===== src/rtl/palette_arbiter.sv =====
// Round-robin arbiter in front of a shared combinational palette ROM.
// A granted request takes two cycles. In the first, the index is registered as rom_addr. In the
// second, the ROM colour is registered into rsp_color, tagged with the owner of the request.
module palette_arbiter #(
  parameter int unsigned      NUM_REQ    = 3,
  parameter int unsigned      IDX_W      = 4,
  parameter int unsigned      COLOR_W    = 12,
  parameter logic [IDX_W-1:0] TRANSP_IDX = '0
) (
  input  logic                     Clk,
  input  logic                     Reset_n,
  input  logic [NUM_REQ-1:0]       req_valid,
  input  logic [NUM_REQ*IDX_W-1:0] req_idx,
  output logic [NUM_REQ-1:0]       req_ready,
  output logic [IDX_W-1:0]         rom_addr,
  input  logic [COLOR_W-1:0]       rom_color,
  output logic [NUM_REQ-1:0]       rsp_valid,
  output logic [COLOR_W-1:0]       rsp_color,
  output logic                     rsp_transp
);

  localparam int unsigned PtrW = (NUM_REQ > 1) ? $clog2(NUM_REQ) : 1;

  logic [PtrW-1:0]    rr_ptr_q, rr_ptr_d;
  logic [PtrW-1:0]    cand;
  logic [PtrW-1:0]    gnt_idx;
  logic               gnt_any;
  logic [NUM_REQ-1:0] gnt_onehot;
  logic [IDX_W-1:0]   gnt_word;

  logic [IDX_W-1:0]   rom_addr_q;
  logic               s1_valid_q;
  logic [NUM_REQ-1:0] s1_owner_q;
  logic [NUM_REQ-1:0] rsp_valid_q;
  logic [COLOR_W-1:0] rsp_color_q;
  logic               rsp_transp_q;

  // Grant the first valid requester at or after rr_ptr, wrapping; nothing is granted while in reset.
  always_comb begin
    gnt_onehot = '0;
    gnt_idx    = '0;
    gnt_any    = 1'b0;
    cand       = '0;
    for (int unsigned k = 0; k < NUM_REQ; k++) begin
      cand = PtrW'((32'(rr_ptr_q) + k) % NUM_REQ);
      if (!gnt_any && req_valid[cand]) begin
        gnt_any          = 1'b1;
        gnt_idx          = cand;
        gnt_onehot[cand] = 1'b1;
      end
    end
    if (!Reset_n) begin
      gnt_onehot = '0;
      gnt_any    = 1'b0;
    end
  end

  assign gnt_word = req_idx[gnt_idx*IDX_W +: IDX_W];

  // The pointer moves to the requester after the one just granted, and holds when idle.
  always_comb begin
    rr_ptr_d = rr_ptr_q;
    if (gnt_any) begin
      rr_ptr_d = (32'(gnt_idx) == NUM_REQ - 1) ? '0 : gnt_idx + 1'b1;
    end
  end

  // Two-stage lookup pipeline. Reset drops any lookup that is in flight.
  always_ff @(posedge Clk or negedge Reset_n) begin
    if (!Reset_n) begin
      rr_ptr_q     <= '0;
      rom_addr_q   <= '0;
      s1_valid_q   <= 1'b0;
      s1_owner_q   <= '0;
      rsp_valid_q  <= '0;
      rsp_color_q  <= '0;
      rsp_transp_q <= 1'b0;
    end else begin
      rr_ptr_q   <= rr_ptr_d;
      s1_valid_q <= gnt_any;
      if (gnt_any) begin
        rom_addr_q <= gnt_word;
        s1_owner_q <= gnt_onehot;
      end
      rsp_valid_q  <= s1_valid_q ? s1_owner_q : '0;
      rsp_transp_q <= s1_valid_q && (rom_addr_q == TRANSP_IDX);
      // The colour is held between responses.
      if (s1_valid_q) begin
        rsp_color_q <= rom_color;
      end
    end
  end

  assign req_ready  = gnt_onehot;
  assign rom_addr   = rom_addr_q;
  assign rsp_valid  = rsp_valid_q;
  assign rsp_color  = rsp_color_q;
  assign rsp_transp = rsp_transp_q;

endmodule


===== config.mk =====
export PLATFORM = ihp-sg13g2
export DESIGN_NAME = palette_arbiter
export DESIGN_NICKNAME = d
export VERILOG_FILES = /design/src/rtl/palette_arbiter.sv
export SDC_FILE = /design/constraint.sdc
export NUM_CORES = 1
export LEC_CHECK = 0
export ABC_AREA = 1
export BUFFER_PORTS_ARGS = -buffer_cell sg13g2_buf_1
export CORE_UTILIZATION = 40
export CTS_CLUSTER_SIZE = 5
export DETAILED_ROUTE_END_ITERATION = 6
export GPL_ROUTABILITY_DRIVEN = 0
export PLACE_DENSITY_LB_ADDON = 0.1
export REMOVE_ABC_BUFFERS = 1
export SKIP_LAST_GASP = 1
export SYNTH_ARGS = -nofsm -noshare
export SYNTH_HDL_FRONTEND = slang
export SYNTH_SLANG_ARGS = --single-unit
export TNS_END_PERCENT = 10

===== constraint.sdc =====
create_clock -name Clk -period 1.2 [get_ports Clk]
set_clock_uncertainty 0.1 [all_clocks]
set_input_delay 0 -clock Clk [delete_from_list [all_inputs] [get_ports Clk]]
set_output_delay 0 -clock Clk [all_outputs]
set_load 0.1 [all_outputs]

==> flow_metrics.py, run 1 <==
metrics = {
    "outcome": {
        "outcome": "complete, but fails checks",
        "violations": "negative setup slack",
    },
    "power_and_ir_drop": {
        "seq_power_share_pct": 36.4,
        "ir_drop_uv": 6170,
        "clockPowerShare_pct": 6.8,
        "p_switching_w": 0.00227,
        "leakage_nw": 163,
        "comb_power_share_pct": 56.8,
        "powerDensity_nw_per_um2": 1370,
        "switching_share_pct": 45.1,
        "p_int_w": 0.00277,
    },
    "logic_synthesis": {
        "synth_cells": 149,
        "synthDistinctLibCells": 23,
        "synth-seq-cells": 26,
        "synthMuxAreaShare_pct": 8.97,
        "yosysSeqAreaShare_pct": 52.5,
        "synth_comb_area_leader": "simple AND/OR/NAND/NOR gates",
        "synth_xor_xnor_area_share_pct": 1.20,
        "synth-compound-area-share_pct": 3.81,
        "yosys.area_share.simple_pct": 25.9,
        "syn_avg_cell_area_um2": 16.3,
        "yosys_warnings": 1,
        "synthesis.area_um2": 2430,
    },
    "worst_setup_path": {
        "rr_startpoint": "rr_ptr_q[1]",
        "startpoint": "rr_ptr_q[1]",
        "required_ns": 1.10,
        "path_class": "register to output port",
        "rrSetupSlack_ns": -0.22,
        "arrival_ns": 1.36,
        "worst_setup_path_start_kind": "register",
        "r2r_cells": 11,
        "end_kind": "output port",
        "path_max_fanout": 6,
        "r2r_end": "rom_addr[0]",
    },
    "finish": {
        "stdcell_area_um2": 3670,
        "final_nets": 298,
        "register_area_um2": 1280,
        "fillers": 304,
        "final_cell_mix": "86 x buf_1, 26 x nand2_1, 24 x dfrbpq_1",
        "diodes": 0,
        "multi_input_comb_area_um2": 994,
        "drive_gt1_share_pct": 13.8,
        "utilization_pct": 62.9,
        "final_common_cell": "buf_1",
        "area_growth_pct": 51.3,
    },
    "sta": {
        "post-route-period-util_pct": 121,
        "finalSetupTns_ns": -2.08,
        "min_period_ns": 1.46,
        "drv_slew": 0,
        "setup_ws_ns": -0.257,
        "hold_viol": 0,
        "setup_viol": 12,
        "relSlewSlack_pct": 82.7,
        "drv_fanout": 0,
        "rsz0062_at_grt": "yes",
        "fmax_mhz": 686,
        "tightest_slew_ns": 0.434,
    },
    "clock_tree": {
        "cts-htree-levels": 2,
        "cts_root_buffer": "buf_4",
        "cts_tree": "built",
        "numCtsBuffers": 5,
        "clk_pin_slew_ns": 0.05,
        "cts_buffer_depth": 2,
        "clock_latency_ns": 0.19,
        "clkSinkCount": 26,
    },
    "die": {
        "ios": 52,
        "die_h_um": 113,
        "core_um2": 5840,
        "die_area_um2": 12700,
        "n_tap_cell": 0,
        "rows": 20,
        "die_w_um": 113,
        "start_util_pct": 41.6,
    },
    "routing": {
        "drtIter0Drc": 38,
        "drt-vias-per-instance": 4.96,
        "drtAntennaViolNets": 0,
        "drtPass1Iterations": 4,
        "drc": 0,
        "drt_wl_total_mm": 5.43,
        "avgRoutedWirePerCell_um": 20.2,
        "via_count": 1335,
    },
    "global_route": {
        "overflow": 0,
        "grt_max_degree": 8,
        "grt_antenna_before_repair": 0,
        "grt_pass1_wl_mm": 8.74,
        "track_usage_pct": 6.25,
        "grt_pass1_vias": 1404,
    },
    "placement": {
        "dp_slack_ns": -0.223,
        "place_area_um2": 3030,
        "place_hpwl_mm": 4.03,
        "portBuffers": 51,
    },
    "flow_run": {
        "maxCapViolations": 0,
    },
    "worst_hold_path": {
        "worstHoldPathType": "input port to async pin",
    },
}
==> power groups by stage <==
stage | combinational [W] | clock, W | sequential [W]
2_1_floorplan | 0.000938 | 0 | 0.00284
3_3_place_gp | 0.00255 | 0 | 0.00184
3_5_place_dp | 0.00258 | 0 | 0.00185
4_1_cts | 0.00280 | 0.000354 | 0.00183
5_1_grt | 0.00306 | 0.000386 | 0.00186
6_report | 0.00286 | 0.000343 | 0.00183
==> critical path: stages (launching register included) <==
cell	delay, ns
dfrbpq_2	0.24
xor2_1	0.19
nor2_1	0.07
nor2_2	0.09
nand2_2	0.08
nor3_2	0.08
nor2b_2	0.07
buf_8	0.09
nor2_2	0.06
buf_2	0.09
buf_8	0.10
==> timing repair <==
item	4_1_cts	5_1_grt
resized for setup	8	5
setup buffers	14	0
endpoints found under the hold margin	16	0
pin swaps	4	3
setup endpoints to repair	13	13
hold buffers	23	0
==> per-stage QoR <==
step,hold WS [ns],total power [W],std cells
after floorplan,-0.00299,0.00378,145
after global placement,0.0910,0.00439,225
after detailed placement,0.0943,0.00443,225
after CTS,0.0174,0.00499,269
after global routing,0.0234,0.00531,269
final,0.00807,0.00504,269
==> cell type report <==
type | count | area share, %
inverter | 22 | 3.75
clock inverter | 2 | 0.296
multi-input combinational | 97 | 27.1
timing repair buffer | 117 | 32.1
sequential | 26 | 34.8
clock buffer | 5 | 1.98
==> Yosys cell counts, drive strengths merged <==
master / n / area share [%]
nand2: 32 / 10
dfrbpq: 26 / 52
inv: 22 / 5.5
nand3: 19 / 7.1
nor2: 16 / 5.8
mux2: 12 / 9.0
a21oi: 4 / 1.5
buf: 4 / 2.2
a21o: 3 / 1.6
nor2b: 3 / 1.3
nor3: 2 / 0.75
o21ai: 2 / 0.75
nand2b: 1 / 0.37
nor4: 1 / 0.45
xnor2: 1 / 0.60
xor2: 1 / 0.60
==> worst max path at each step <==
stage / to / slack [ns] / cells after the start
after floorplan: s1_owner_q[2] / -0.38 / 8
after global placement: req_ready[0] / -0.17 / 12
after detailed placement: rr_ptr_q[0] / -0.22 / 11
after CTS: req_ready[2] / -0.26 / 10
after global routing: req_ready[1] / -0.39 / 13
final: req_ready[2] / -0.26 / 10
==> metal layers <==
metal	part of all wire, %	wire length [µm]	GRT usage, %
Metal3	38	2050	8.03
Metal2	58	3130	17.8
Metal5	0	0	0
Metal4	4.6	250	0.456
==> logic make-up (layout without fill, tap and decap cells) <==
logic type | Yosys count | count (layout)
and+or+nand+nor | 74 | 74
DFF | 26 | 26
buffers and inverters | 26 | 146
muxes | 12 | 12
AOI/OAI and AO/OA | 9 | 9
xor gates and xnor gates | 2 | 2
==> state kept, by name (all words and copies together), names as in the netlist <==
| signal | count |
|---|---|
| rom_addr | 4 |
| rr_ptr_q | 2 |
| rsp_color | 12 |
| rsp_transp | 1 |
| rsp_valid | 3 |
| s1_owner_q | 3 |
| s1_valid_q | 1 |
Power figures use the tool's default switching activity.
==> inputs of run 2 (changes only) <==
- BUFFER_PORTS_ARGS: -buffer_cell sg13g2_buf_1 -> -buffer_cell sg13g2_buf_4
==> run 2 against run 1 <==
The flow still finishes with violations (negative setup slack). Sequential power barely moved. Flip-flop and latch count did not move. Utilization rose by 6.7 points. Critical endpoint is now rom_addr[0]. Largest power group unchanged.
==> flow_metrics.py, run 2 (synthesis gave the netlist of run 1 again) <==
metrics = {
    "outcome": {
        "outcome": "complete, but fails checks",
        "violations": "negative setup slack",
    },
    "power_and_ir_drop": {
        "powerDensity_nw_per_um2": 1320,
        "leakage_nw": 149,
        "ir_drop_uv": 14300,
        "finalPower_w": 0.00535,
    },
    "finish": {
        "final_cell_mix": "53 x buf_4, 41 x buf_1, 26 x nand2_1",
        "largest_reg_flops": 12,
        "utilization_pct": 69.6,
        "area_growth_pct": 67.6,
        "final_common_cell": "buf_4",
        "drive_gt1_share_pct": 33.3,
        "diodes": 0,
        "final_nets": 305,
    },
    "routing": {
        "drc": 0,
        "drt-vias-per-instance": 4.88,
        "via_count": 1347,
        "drt_wl_total_mm": 5.56,
        "drtAntennaViolNets": 0,
        "drtPass1Iterations": 4,
        "drtIter0Drc": 63,
        "avgRoutedWirePerCell_um": 20.1,
    },
    "worst_setup_path": {
        "rrSetupSlack_ns": -0.25,
        "path_max_fanout": 6,
        "required_ns": 1.18,
        "arrival_ns": 1.42,
        "worst_setup_path_start_kind": "register",
        "end_kind": "register",
        "path_class": "register to register",
    },
    "clock_tree": {
        "clk_pin_slew_ns": 0.05,
        "clock_latency_ns": 0.19,
        "clkSinkCount": 26,
        "numCtsBuffers": 5,
        "cts_root_buffer": "buf_4",
        "cts-htree-levels": 2,
        "cts_buffer_depth": 2,
        "cts_tree": "built",
    },
    "placement": {
        "portBuffers": 51,
        "place_hpwl_mm": 3.97,
    },
    "sta": {
        "hold_viol": 0,
        "fmax_mhz": 691,
        "min_period_ns": 1.45,
        "whs_ns": 0.00466,
        "rsz0062_at_grt": "yes",
        "relSlewSlack_pct": 91.3,
        "tightest_slew_ns": 0.219,
        "setup_ws_ns": -0.247,
        "drv_slew": 0,
        "post-route-period-util_pct": 121,
        "drv_fanout": 0,
        "setup_viol": 12,
    },
    "die": {
        "core_um2": 5840,
        "rows": 20,
        "die_h_um": 113,
        "n_tap_cell": 0,
        "die_area_um2": 12700,
        "ios": 52,
        "start_util_pct": 41.6,
        "die_w_um": 113,
    },
    "global_route": {
        "track_usage_pct": 6.37,
        "overflow": 0,
        "grt_pass1_vias": 1426,
        "grt_use_metal3_pct": 9.35,
        "use_metal2_pct": 16.9,
        "grt_antenna_before_repair": 0,
        "top_usage_layer": "Metal2",
        "grt_pass1_wl_mm": 8.90,
        "grt_util_metal4_pct": 0.152,
        "grt_max_degree": 9,
    },
    "flow_run": {
        "maxCapViolations": 0,
    },
    "worst_hold_path": {
        "worstHoldPathType": "input port to register",
    },
}
## run 2: cell count changes in the layout (fill, tap and decap cells not counted)
cell | previous run | this run
buf_8 | 5 | 3
nor3_2 | 1 | 2
nor2_2 | 9 | 10
inv_1 | 20 | 19
buf_4 | 5 | 53
buf_2 | 2 | 8
nor2_1 | 7 | 6
nor3_1 | 1 | 0
buf_1 | 86 | 41
inv_4 | 3 | 4
## run 2: final cells by class
type | instances | area [µm²]
clock buffer | 5 | 72.6
inverter | 22 | 143
timing repair buffer | 124 | 1560
sequential | 26 | 1280
multi-input combinational | 97 | 1010
fill | 278 | 1770
clock inverter | 2 | 10.9
## run 2: final timing paths
| check | startpoint | to | cells after the start |
|---|---|---|---|
| setup / recovery | rr_ptr_q[1] | rom_addr[0] | 13 |
| hold / removal | req_idx[1] | rom_addr[1] | 5 |
| setup reg to reg | rr_ptr_q[1] | rom_addr[0] | 13 |
| hold reg to reg | s1_owner_q[0] | rsp_valid[0] | 2 |
| max in group asynchronous | Reset_n | rsp_color[7] | 4 |
| min in group asynchronous | Reset_n | rsp_color[0] | 2 |
## run 2: worst max-delay path, stage by stage (launching register included)
cell      delay [ns]
dfrbpq_2        0.24
buf_1           0.09
buf_1           0.06
buf_1           0.07
buf_1           0.07
buf_1           0.07
buf_1           0.07
nand2_1         0.08
nor3_2          0.12
nor2_2          0.06
buf_1           0.10
nand3_1         0.05
nand3_1         0.09
nand2_1         0.05
## run 2: metrics by stage
step           std cells  area (µm²)  setup slack (ns)  setup TNS, ns
6_report             276        4070            -0.247          -2.39
5_1_grt              276        4070            -0.341          -3.65
4_1_cts              269        3980            -0.195          -1.96
3_5_place_dp         223        3340            -0.194          -1.81
3_3_place_gp         223        3340            -0.165          -1.48
2_1_floorplan        145        2380            -0.381          -1.74
## run 2: per-layer routing
metal | vias to the layer above | part of all wire, % | wire [µm]
Metal5 | - | 0 | 0
Metal4 | 0 | 1.5 | 86
Metal3 | 15 | 39 | 2180
Metal2 | 582 | 59 | 3290
Metal1 | 750 | - | -
## run 2: power breakdown
part	internal, W	switching [W]
clock network	0.000159	0.000179
logic	0.00117	0.00198
registers	0.00169	0.000170
total	0.00302	0.00233
## run 2: repair_timing
item	in CTS	in global routing
pin swaps	14	5
gates cloned	0	0
resized for setup	16	5
setup buffers	17	7
hold buffers	23	0
setup endpoints to repair	13	13
hold endpoints to repair	21	0
